==> src/rtl/cam_pattern_tx.sv <==
// Imager LVDS link emulator: emits 40-bit words (sync lane + 4 data lanes) with training, framing codes and a pixel ramp.
// Optional build macro CAM_TX_FRAME_CNT_EN: line 0's first IMG word carries frame_count as a frame tag.
module cam_pattern_tx #(
   parameter int WIDTH_WORDS = 4,
   parameter int LINES       = 3,
   parameter int HBLANK      = 2,
   parameter int VBLANK      = 5
) (
   input  logic        c,
   input  logic        rst,
   input  logic        en,
   input  logic        start,
   input  logic        free_run,
   output logic [39:0] txd,
   output logic        busy,
   output logic        frame_done,
   output logic [15:0] frame_count
);
   localparam logic [2:0] S_TRAIN = 3'd0;
   localparam logic [2:0] S_SOL   = 3'd1;
   localparam logic [2:0] S_IMG   = 3'd2;
   localparam logic [2:0] S_EOL   = 3'd3;
   localparam logic [2:0] S_HBL   = 3'd4;
   localparam logic [2:0] S_VBL   = 3'd5;

   localparam logic [7:0] SY_TR  = 8'h3A;
   localparam logic [7:0] SY_FS  = 8'hAA;
   localparam logic [7:0] SY_LS  = 8'h2A;
   localparam logic [7:0] SY_IMG = 8'h0D;
   localparam logic [7:0] SY_LE  = 8'h12;
   localparam logic [7:0] SY_FE  = 8'h32;
   localparam logic [7:0] SY_BL  = 8'h15;

   localparam logic [11:0] WORD_LAST = 12'(WIDTH_WORDS - 1);
   localparam logic [11:0] LINE_LAST = 12'(LINES - 1);
   localparam logic [7:0]  HBL_LAST  = 8'(HBLANK - 1);
   localparam logic [7:0]  VBL_LAST  = 8'(VBLANK - 1);

   logic [2:0]       state_q, state_d;
   logic [11:0]      word_q, word_d;
   logic [11:0]      line_q, line_d;
   logic [7:0]       blk_q, blk_d;
   logic [15:0]      fcnt_q, fcnt_d;
   logic [39:0]      txd_q, txd_d;
   logic             busy_q, busy_d;
   logic             done_q, done_d;
   logic             line_end;
   logic [3:0][7:0]  pix;

   // Next state and counters; txd is then built from the next state so every output is a flop.
   always_comb begin
      state_d  = state_q;
      word_d   = word_q;
      line_d   = line_q;
      blk_d    = blk_q;
      fcnt_d   = fcnt_q;
      line_end = 1'b0;
      if (!en) begin
         state_d = S_TRAIN;
         word_d  = '0;
         line_d  = '0;
         blk_d   = '0;
      end else begin
         case (state_q)
            S_TRAIN: begin
               if (start) begin
                  state_d = S_SOL;
                  word_d  = '0;
                  line_d  = '0;
                  blk_d   = '0;
               end
            end
            S_SOL: begin
               state_d = S_IMG;
               word_d  = '0;
            end
            S_IMG: begin
               if (word_q == WORD_LAST) state_d = S_EOL;
               else                     word_d  = word_q + 12'd1;
            end
            S_EOL: begin
               if (HBLANK == 0) line_end = 1'b1;
               else begin
                  state_d = S_HBL;
                  blk_d   = '0;
               end
            end
            S_HBL: begin
               if (blk_q == HBL_LAST) line_end = 1'b1;
               else                   blk_d    = blk_q + 8'd1;
            end
            S_VBL: begin
               if (blk_q == VBL_LAST) begin
                  fcnt_d = fcnt_q + 16'd1;
                  state_d = (free_run || start) ? S_SOL : S_TRAIN;
                  word_d  = '0;
                  line_d  = '0;
                  blk_d   = '0;
               end else begin
                  blk_d = blk_q + 8'd1;
               end
            end
            default: begin
               state_d = S_TRAIN;
               word_d  = '0;
               line_d  = '0;
               blk_d   = '0;
            end
         endcase
         if (line_end) begin
            blk_d = '0;
            if (line_q == LINE_LAST) state_d = S_VBL;
            else begin
               state_d = S_SOL;
               line_d  = line_q + 12'd1;
            end
         end
      end

      busy_d = (state_d != S_TRAIN);
      done_d = (state_d == S_VBL) && (blk_d == VBL_LAST);

      // Ramp is (line + 4*word + lane) mod 256, so only the low bits of each counter matter.
      for (int k = 0; k < 4; k++)
         pix[k] = line_d[7:0] + {word_d[5:0], 2'b00} + 8'(k);

      case (state_d)
         S_TRAIN: txd_d = {5{SY_TR}};
         S_SOL:   txd_d = {((line_d == 12'd0) ? SY_FS : SY_LS), 32'h0};
         S_IMG:   txd_d = {SY_IMG, pix};
         S_EOL:   txd_d = {((line_d == LINE_LAST) ? SY_FE : SY_LE), 32'h0};
         default: txd_d = {SY_BL, 32'h0};
      endcase
`ifdef CAM_TX_FRAME_CNT_EN
      if (state_d == S_IMG && line_d == 12'd0 && word_d == 12'd0)
         txd_d = {SY_IMG, 16'h0, fcnt_q};
`endif
   end

   always_ff @(posedge c) begin
      if (rst) begin
         state_q <= S_TRAIN;
         word_q  <= '0;
         line_q  <= '0;
         blk_q   <= '0;
         fcnt_q  <= '0;
         txd_q   <= 40'h3A3A3A3A3A;
         busy_q  <= 1'b0;
         done_q  <= 1'b0;
      end else begin
         state_q <= state_d;
         word_q  <= word_d;
         line_q  <= line_d;
         blk_q   <= blk_d;
         fcnt_q  <= fcnt_d;
         txd_q   <= txd_d;
         busy_q  <= busy_d;
         done_q  <= done_d;
      end
   end

   assign txd         = txd_q;
   assign busy        = busy_q;
   assign frame_done  = done_q;
   assign frame_count = fcnt_q;
endmodule

==> config.mk <==
export PLATFORM = ihp-sg13g2
export DESIGN_NAME = cam_pattern_tx
export DESIGN_NICKNAME = d
export VERILOG_FILES = /design/src/rtl/cam_pattern_tx.sv
export SDC_FILE = /design/constraint.sdc
export NUM_CORES = 1
export LEC_CHECK = 0
export BUFFER_PORTS_ARGS = -buffer_cell sg13g2_buf_4
export CORE_ASPECT_RATIO = 1.75
export CORE_MARGIN = 25
export CORE_UTILIZATION = 60
export CTS_CLUSTER_SIZE = 8
export DETAILED_ROUTE_END_ITERATION = 6
export GPL_TIMING_DRIVEN = 0
export MAX_ROUTING_LAYER = Metal4
export PLACE_DENSITY = 0.84
export SKIP_LAST_GASP = 1
export SYNTH_ARGS = -nofsm -noshare
export SYNTH_HDL_FRONTEND = slang
export SYNTH_SLANG_ARGS = --single-unit
==> constraint.sdc <==
create_clock -name c -period 5.43 [get_ports c]
set_input_delay 0.8145 -clock c [delete_from_list [all_inputs] [get_ports c]]
set_output_delay 0.8145 -clock c [all_outputs]
set_load 0.02 [all_outputs]
==> results.sh, run 1 <==
export IMPL_violations="fanout limit"
export IMPL_p_comb_frac=0.036
export IMPL_cts_buffers=17
export IMPL_leakagePower_nw=280
export IMPL_timing_final_ws_setup_ns=2.90
export IMPL_critPathLaunchType="input port"
export IMPL_area_delta_synth_final_pct=26.7
export IMPL_antenna_found_initial=0
export IMPL_die_y_microns=212
export IMPL_final_cell_area_sq_mm=0.0114
export IMPL_synth_main_ff_cell="dfrbpq_1"
export IMPL_io_buffers=60
export IMPL_fin_util=0.782
export IMPL_cap_viol_max_count=0
export IMPL_drive_above_1_share=0.130
export IMPL_fmax_mhz=396
export IMPL_worst_slew_pin_slew_ns=0.542
export IMPL_cp_max_fo=7
export IMPL_preCtsSetupSlack_ns=2.69
export IMPL_clock_latency_ns=0.31
export IMPL_clock_skew_ns=0.0287
export IMPL_cts_resized=0
export IMPL_antenna_left=0
export IMPL_antenna_diode_count=0
export IMPL_crit_top_cell="buf_1"
export IMPL_rsz0062_at_grt="false"
export IMPL_period_needed_ns=2.53
export IMPL_firstDrtPassIters=4
export IMPL_drc=0
export IMPL_cts_root_buffer="buf_8"
export IMPL_taps=0
export IMPL_yosys_warnings=1
export IMPL_path_class="input port to flip-flop"
export IMPL_cts_buffer_depth=2
export IMPL_ir_drop_mv=1.71
export IMPL_syn_area_sq_mm=0.00903
export IMPL_die_w_microns=143
export IMPL_cts_tree="done"
export IMPL_setup_viol=0
export IMPL_initial_core_util=0.617
export IMPL_cts_sinks=89
export IMPL_period_share=0.465
export IMPL_whs_ns=0.322
export IMPL_synth_cell_types=36
export IMPL_status="complete, but fails checks"
export IMPL_wl_microns=18700
export IMPL_rows=42
export IMPL_slew_headroom=0.784
export IMPL_synthCells=575
export IMPL_cp_arrival_ns=2.71
export IMPL_drv_slew=0
export IMPL_tns_ns=0
export IMPL_finalNetCount=763
export IMPL_grt_pass1_wl_microns=29000
export IMPL_grt_max_degree=17
export IMPL_crit_required_ns=5.62
export IMPL_cts_setup_buffers=0
export IMPL_pin_count=63
export IMPL_gr_total_overflow=0
export IMPL_hold_violations=0
export IMPL_finalWeightedCongestion=0.683
export IMPL_dieArea_sq_mm=0.0303
export IMPL_grt_pass1_vias=4307
export IMPL_cpMaxStageDelayCell="nand2_1"
export IMPL_p_switching_mw=0.245
export IMPL_cpPeakStageDelay_ns=0.20
export IMPL_power_density_mw_per_mm2=139
export IMPL_p_clk_frac=0.407
export IMPL_syn_avg_cell_area_sq_um=15.7
export IMPL_wl_per_cell_microns=24.5
export IMPL_p_int_mw=1.35
export IMPL_track_usage=0.121
export IMPL_drtIter0Drc=315
export IMPL_critPathCaptureType="flip-flop"
export IMPL_cts_max_level=4
export IMPL_cts_hold_buf=0
export IMPL_ys_ff_latch=89
export IMPL_hp_class="flip-flop to flip-flop"
export IMPL_clk_pin_slew_ns=0.03
export IMPL_power_frac_seq=0.556
export IMPL_switching_share=0.154
export IMPL_cp_cell_sequence="buf_4, nor2b_1, a22oi_1, and2_1, buf_1, nand3b_1, o21ai_1, buf_1, nand2_1, a21o_1, nor3_2, nand3_1, xor2_1, nor2_1"
export IMPL_post_drt_via_cell_ratio=6.09
export IMPL_place_area_sq_mm=0.0107
export IMPL_core_area_sq_mm=0.0146
export IMPL_seq_area_frac_synth=0.483
export IMPL_dp_hpwl_microns=14400
export IMPL_drv_fanout=1
export IMPL_dr_total_vias=4648
==> path summary, 6_finish.rpt <==
check,start,depth (start not counted),slack (ns),endpoint
min reg2reg,blk_q[3],1,0.32,blk_q[3]
max,start,14,2.90,txd[31]
min,blk_q[3],1,0.32,blk_q[3]
max reg2reg,blk_q[6],14,3.00,txd[23]
==> stage by stage <==
step	power, mW	cells
final	1.59	763
after CTS	1.60	763
after global placement	0.945	723
after floorplan	0.924	663
after detailed placement	0.948	739
after global routing	1.64	763
==> sequential cells by signal (all words and copies together), names as in the netlist <==
register	cells
word_q	12
busy	1
frame_count	16
txd	36
state_q	3
line_q	12
frame_done	1
blk_q	8
==> power groups by stage <==
stage	sequential [mW]	combinational, mW	clock [mW]
after floorplan	0.898	0.0260	0
after global placement	0.893	0.0521	0
after detailed placement	0.893	0.0556	0
after CTS	0.885	0.0563	0.659
after global routing	0.885	0.0638	0.687
final	0.885	0.0580	0.648
==> final cells by class <==
cell class              count  area [sq um]
multi-input cells         424          4180
clock inverters             7          38.1
fillers                   621          3190
tie cells                  90           653
clock buffers              17           749
repair buffers             76           987
inverters                  15          81.6
plain buffers              45           396
flip-flops and latches     89          4360
==> worst max-delay path: cells and delay by family <==
| family | cells | cell delay (ns) |
|---|---|---|
| buffers and inverters | 3 | 0.39 |
| xor gates and xnor gates | 1 | 0.13 |
| AOI/OAI and AO/OA | 3 | 0.44 |
| and+or+nand+nor | 7 | 0.93 |
==> routing by layer <==
metal / track usage / wire length (microns)
Metal5: - / 0
Metal4: 0.00880 / 1580
Metal3: 0.106 / 6690
Metal2: 0.253 / 10400
==> kinds of logic (layout without fill, tap and decap cells) <==
family                    after synthesis  after routing  share of synthesized area
other                                   2             90                    0.00161
buffers and inverters                  60            160                     0.0529
and+or+nand+nor                       279            279                      0.275
AOI/OAI and AO/OA                      90             90                     0.0972
xor gates and xnor gates               50             50                     0.0804
muxes                                   5              5                     0.0100
DFF                                    89             89                      0.483
==> cell usage after synthesis, drive strengths merged, types with 8 or more instances <==
library cell	number	share of area
nand2b	15	0.015
nor2	84	0.069
nor3	13	0.015
nor4	11	0.014
xnor2	33	0.053
dfrbpq	89	0.48
a22oi	9	0.011
a21oi	21	0.022
or2	8	0.0080
buf	45	0.044
nand3	32	0.032
inv	15	0.0090
and2	23	0.023
nor2b	12	0.012
nand4	13	0.016
o21ai	52	0.052
nand2	45	0.037
and3	10	0.014
xor2	17	0.027
==> placed cells by master, fill, tap and decap left out, types with 5 or more instances in the layout <==
| cell type | count |
|---|---|
| a21o_1 | 5 |
| a21oi_1 | 19 |
| a22oi_1 | 9 |
| and2_1 | 23 |
| and3_1 | 10 |
| and4_1 | 5 |
| buf_1 | 49 |
| buf_16 | 16 |
| buf_2 | 5 |
| buf_4 | 66 |
| dfrbpq_1 | 89 |
| inv_1 | 22 |
| mux2_1 | 5 |
| nand2_1 | 43 |
| nand2b_1 | 15 |
| nand3_1 | 32 |
| nand4_1 | 13 |
| nor2_1 | 81 |
| nor2b_1 | 12 |
| nor3_1 | 11 |
| nor4_1 | 10 |
| o21ai_1 | 52 |
| or2_1 | 8 |
| tiehi | 89 |
| xnor2_1 | 33 |
| xor2_1 | 17 |
No activity file was read; power rests on OpenSTA's default activity.
==> run 2, diff against run 1 <==
CORE_UTILIZATION = 59   (was 60)
PLACE_DENSITY = 0.83   (was 0.84)
clock period = 2.4 ns   (was 5.43 ns; I/O delays follow)
==> run 2 against run 1 <==
- the flow still finishes with violations (fanout limit)
- clock power increased by 130%
- routed wire length increased by 1.5%
- design area increased by 1.3%
- critical endpoint is now txd[15]
- largest power group unchanged
- worst hold slack about the same
- power increased by 130%
- non-clock buffer count increased by 13
- cell count increased by 1.7%
- count of clock-buffer cells in the layout unchanged
- first-iteration DRC count increased by 37%
- critical path type is now flip-flop to flip-flop
- combinational power increased by 130%
- sequential power increased by 130%
==> results.sh, run 2 (same netlist as run 1, synthesis figures left out) <==
export IMPL_area_delta_synth_final_pct=28.4
export IMPL_critPathCaptureType="flip-flop"
export IMPL_slew_headroom=0.804
export IMPL_rsz0062_at_grt="true"
export IMPL_ir_drop_mv=3.17
export IMPL_drt_metal2_wl_microns=10200
export IMPL_dp_hpwl_microns=14900
export IMPL_cp_cell_sequence="nor4_2, buf_1, nand3_1, buf_1, a21oi_2, o21ai_1, buf_2, xnor2_1, and3_1, o21ai_1, buf_4, nor3_2, buf_8, nand4_1, xor2_1, nor2_1"
export IMPL_drv_fanout=1
export IMPL_grt_pass1_wl_microns=28900
export IMPL_initial_core_util=0.614
export IMPL_fin_cells=776
export IMPL_fmax_mhz=437
export IMPL_cts_buffers=17
export IMPL_post_drt_via_cell_ratio=5.96
export IMPL_cts_root_buffer="buf_8"
export IMPL_cts_sinks=89
export IMPL_fin_util=0.788
export IMPL_gr_total_overflow=0
export IMPL_cap_viol_max_count=0
export IMPL_clk_pin_slew_ns=0.03
export IMPL_power_density_mw_per_mm2=310
export IMPL_drive_above_1_share=0.146
export IMPL_largest_reg_flops=36
export IMPL_cts_tree="done"
export IMPL_critPathLaunchType="flip-flop"
export IMPL_finalWeightedCongestion=0.650
export IMPL_pin_count=63
export IMPL_taps=0
export IMPL_crit_required_ns=2.57
export IMPL_violations="fanout limit"
export IMPL_core_area_sq_mm=0.0147
export IMPL_rows=42
export IMPL_grt_max_degree=17
export IMPL_wl_microns=19000
export IMPL_placed_cells=739
export IMPL_wl_per_cell_microns=24.5
export IMPL_mostFrequentLayoutCells="89 x dfrbpq_1, 89 x tiehi, 80 x nor2_1"
export IMPL_drc=0
export IMPL_path_class="flip-flop to flip-flop"
export IMPL_setup_viol=0
export IMPL_finalNetCount=776
export IMPL_cpPeakStageDelay_ns=0.23
export IMPL_io_buffers=60
export IMPL_cts_hold_buf=0
export IMPL_hold_violations=0
export IMPL_grt_pass1_vias=4270
export IMPL_cp_arrival_ns=2.46
export IMPL_dr_total_vias=4623
export IMPL_dieArea_sq_mm=0.0307
export IMPL_period_share=0.954
export IMPL_antenna_found_initial=0
export IMPL_die_w_microns=144
export IMPL_drtIter0Drc=433
export IMPL_clock_latency_ns=0.30
export IMPL_cts_max_level=4
export IMPL_status="complete, but fails checks"
export IMPL_cp_max_fo=7
export IMPL_leakagePower_nw=275
export IMPL_clock_skew_ns=0.00745
export IMPL_drv_slew=0
export IMPL_worst_slew_pin_slew_ns=0.490
export IMPL_metal3_length_microns=6650
export IMPL_antenna_left=0
export IMPL_die_y_microns=214
export IMPL_crit_buf_inv=5
export IMPL_firstDrtPassIters=5
export IMPL_cts_buffer_depth=2
export IMPL_cpMaxStageDelayCell="nor4_2"
export IMPL_period_needed_ns=2.29
export IMPL_track_usage=0.119
export IMPL_wl_metal4_microns=2100
export IMPL_antenna_diode_count=0
export IMPL_crit_family="simple AND/OR/NAND/NOR gates"
export IMPL_hp_class="flip-flop to flip-flop"
## run 2: layer usage
layer / track usage / vias up / part of all wire
Metal1: - / 2324 / -
Metal2: 0.248 / 2032 / 0.54
Metal3: 0.102 / 267 / 0.35
Metal4: 0.0107 / 0 / 0.11
Metal5: - / - / 0
## run 2: worst register-to-register path, stage delays in order (launching register included)
cell and delay, ns:
dfrbpq_1 0.22, nor4_2 0.23, buf_1 0.12, nand3_1 0.08
buf_1 0.14, a21oi_2 0.19, o21ai_1 0.11, buf_2 0.11
xnor2_1 0.09, and3_1 0.14, o21ai_1 0.07, buf_4 0.11
nor3_2 0.11, buf_8 0.11, nand4_1 0.13, xor2_1 0.13
nor2_1 0.07
## run 2: path summary, 6_finish.rpt
| check | startpoint | cells past startpoint | slack (ns) | to |
|---|---|---|---|---|
| worst max-delay path | blk_q[6] | 16 | 0.11 | txd[15] |
| worst min-delay path | blk_q[3] | 1 | 0.32 | blk_q[3] |
| worst min register to register | blk_q[3] | 1 | 0.32 | blk_q[3] |
| worst max register to register | blk_q[6] | 16 | 0.11 | txd[15] |
## run 2: power by group
group / internal (mW) / switching, mW
Clock: 1.01 / 0.452
Sequential: 2.00 / 0.00521
Combinational: 0.0417 / 0.0906
## run 2: repair_timing
item | in CTS | in global routing
setup endpoints to repair | 1 | 17
endpoints found under the hold margin | 0 | 0
resized for setup | 1 | 13
pin swaps | 0 | 12
setup buffers | 0 | 13
## run 2: through the flow
step	instance area, sq um	hold WS, ns	total power [mW]	TNS, ns	setup WS [ns]
after floorplan	9670	0.274	2.09	0	0.388
after global placement	10500	0.291	2.14	0	0.151
after detailed placement	10700	0.305	2.15	0	0.0168
after CTS	11400	0.313	3.61	0	0.0106
after global routing	11600	0.351	3.69	-0.0626	-0.0498
final	11600	0.322	3.59	0	0.110
## run 2: cell type report
| type | instances | area, sq um |
|---|---|---|
| fillers | 622 | 3110 |
| tie cells | 90 | 653 |
| clock buffers | 17 | 749 |
| repair buffers | 89 | 1120 |
| multi-input cells | 424 | 4200 |
| flip-flops and latches | 89 | 4360 |
| plain buffers | 45 | 397 |
| clock inverters | 7 | 38.1 |
| inverters | 15 | 81.6 |
==> run 3, diff against run 2 <==
CORE_UTILIZATION = 25   (was 59)
PLACE_DENSITY = default   (was 0.83)
==> run 3 against run 2 <==
- the flow still finishes with violations (fanout limit)
- clock power is essentially flat
- combinational power is essentially flat
- die area grew 90%
- via count shrank 3.1%
- count of clock-buffer cells in the layout is the same
- critical path depth is the same
- critical endpoint is now txd[14]
- maximum frequency grew 3.3%
- design area grew 0.69%
- register-to-register slack gained 0.07 ns
- setup slack gained 0.072 ns
- utilization shrank 46 points
==> results.sh, run 3 (same netlist as run 1, synthesis figures left out) <==
export IMPL_clock_latency_ns=0.30
export IMPL_path_class="flip-flop to flip-flop"
export IMPL_cts_hold_buf=0
export IMPL_mostFrequentLayoutCells="89 x tiehi, 87 x dfrbpq_1, 80 x nor2_1"
export IMPL_track_usage=0.0626
export IMPL_clk_pin_slew_ns=0.03
export IMPL_cp_max_fo=8
export IMPL_io_buffers=60
export IMPL_critPathCaptureType="flip-flop"
export IMPL_antenna_diode_count=0
export IMPL_period_needed_ns=2.22
export IMPL_hold_depth=1
export IMPL_min_to="blk_q[3]"
export IMPL_cts_tree="done"
export IMPL_setup_viol=0
export IMPL_cap_viol_max_count=0
export IMPL_largest_reg_flops=36
export IMPL_use_metal4=0.00425
export IMPL_antenna_found_initial=0
export IMPL_antenna_left=0
export IMPL_critPathLaunchType="flip-flop"
export IMPL_initial_core_util=0.253
export IMPL_reg2reg_from="state_q[2]"
export IMPL_wl_microns=19200
export IMPL_busiest_layer="Metal2"
export IMPL_crit_family="simple AND/OR/NAND/NOR gates"
export IMPL_drive_above_1_share=0.152
export IMPL_ir_drop_mv=4.77
export IMPL_r2r_slack_ns=0.18
export IMPL_rr_endpoint="txd[14]"
export IMPL_grt_pass1_vias=4244
export IMPL_cts_sinks=89
export IMPL_hp_start="blk_q[3]"
export IMPL_period_share=0.924
export IMPL_cpMaxStageDelayCell="dfrbpq_1"
export IMPL_cpPeakStageDelay_ns=0.18
export IMPL_use_metal2=0.131
export IMPL_area_delta_synth_final_pct=29.3
export IMPL_r2r_cells=16
export IMPL_cp_arrival_ns=2.40
export IMPL_power_density_mw_per_mm2=309
export IMPL_slew_headroom=0.819
export IMPL_hp_class="flip-flop to flip-flop"
export IMPL_dp_hpwl_microns=15500
export IMPL_hold_violations=0
export IMPL_post_drt_via_cell_ratio=5.69
export IMPL_die_y_microns=301
export IMPL_cts_buffers=17
export IMPL_drv_fanout=1
export IMPL_cts_max_level=4
export IMPL_grt_pass1_wl_microns=29200
export IMPL_drv_slew=0
export IMPL_fmax_mhz=451
export IMPL_cp_cell_sequence="buf_8, buf_1, buf_1, nand3b_1, o21ai_1, a21oi_2, o21ai_1, xnor2_1, and3_1, o21ai_1, buf_4, nor3_2, buf_1, nand3_1, xnor2_1, nor2_1"
export IMPL_drc=0
export IMPL_finalNetCount=787
export IMPL_cts_buffer_depth=2
export IMPL_gr_total_overflow=0
export IMPL_die_w_microns=194
export IMPL_tns_ns=0
export IMPL_firstDrtPassIters=4
export IMPL_leakagePower_nw=1550
export IMPL_pin_count=63
export IMPL_final_common_cell="tiehi"
export IMPL_clock_skew_ns=0.00793
export IMPL_use_metal3=0.0548
export IMPL_dr_total_vias=4479
export IMPL_taps=0
export IMPL_power_mw=3.61
export IMPL_core_area_sq_mm=0.0357
export IMPL_crit_buf_inv=5
export IMPL_grt_max_degree=17
export IMPL_drtIter0Drc=290
export IMPL_violations="fanout limit"
export IMPL_cts_root_buffer="buf_8"
export IMPL_finalWeightedCongestion=0.593
export IMPL_crit_required_ns=2.58
export IMPL_status="complete, but fails checks"
export IMPL_worst_slew_pin_slew_ns=0.454
export IMPL_wl_per_cell_microns=24.4
export IMPL_rows=66
export IMPL_dieArea_sq_mm=0.0584
-- run 3: cell count changes in the layout (fill, tap and decap cells not counted), sizes merged --
cell / delta
buf: +11
-- run 3: worst max path at each step --
stage,from,endpoint,cells after the start
3_5_place_dp,start,txd[31],14
5_1_grt,blk_q[6],txd[31],15
6_report,state_q[2],txd[14],16
3_3_place_gp,start,txd[31],14
4_1_cts,state_q[1],txd[31],14
2_1_floorplan,state_q[2],frame_count[15],15
-- run 3: stage by stage --
step           hold slack [ns]  cells  setup slack, ns   util  instance area (sq um)
2_1_floorplan            0.274    663            0.388      -                   9670
3_3_place_gp             0.295    723           0.0151  0.295                  10500
3_5_place_dp             0.301    739           0.0150  0.299                  10700
4_1_cts                  0.310    763           0.0334  0.321                  11400
5_1_grt                  0.319    787          -0.0114  0.327                  11700
6_report                 0.315    787            0.182  0.327                  11700
-- run 3: what timing repair did --
action	in CTS	in global routing
gates resized for setup	0	20
setup buffers	0	24
setup endpoints to repair	0	20
-- run 3: worst reg2reg max path, stage by stage (launching register included) --
cell and delay [ns]:
dfrbpq_1 0.18, buf_8 0.08, buf_1 0.10, buf_1 0.15, nand3b_1 0.16, o21ai_1 0.12
a21oi_2 0.13, o21ai_1 0.17, xnor2_1 0.13, and3_1 0.15, o21ai_1 0.07, buf_4 0.11
nor3_2 0.18, buf_1 0.13, nand3_1 0.09, xnor2_1 0.11, nor2_1 0.05
-- run 3: routing by layer --
| layer | share of wire | up-vias | routed length, microns |
|---|---|---|---|
| Metal4 | 0.057 | 0 | 1080 |
| Metal1 | - | 2336 | - |
| Metal2 | 0.60 | 2009 | 11600 |
| Metal3 | 0.34 | 134 | 6520 |
| Metal5 | 0 | - | 0 |
-- run 3: cell type report --
class / count / area (sq um)
timing repair buffer: 100 / 1190
clock buffer: 17 / 749
buffer: 45 / 399
fill: 2391 / 24000
clock inverter: 7 / 38.1
inverter: 15 / 81.6
tie: 90 / 653
sequential: 89 / 4360
multi-input combinational: 424 / 4200
-- run 3: where the power goes --
group	total (mW)	internal, mW	switching, mW
Clock	1.47	1.01	0.467
Sequential	2.00	2.00	0.00458
Combinational	0.134	0.0440	0.0902
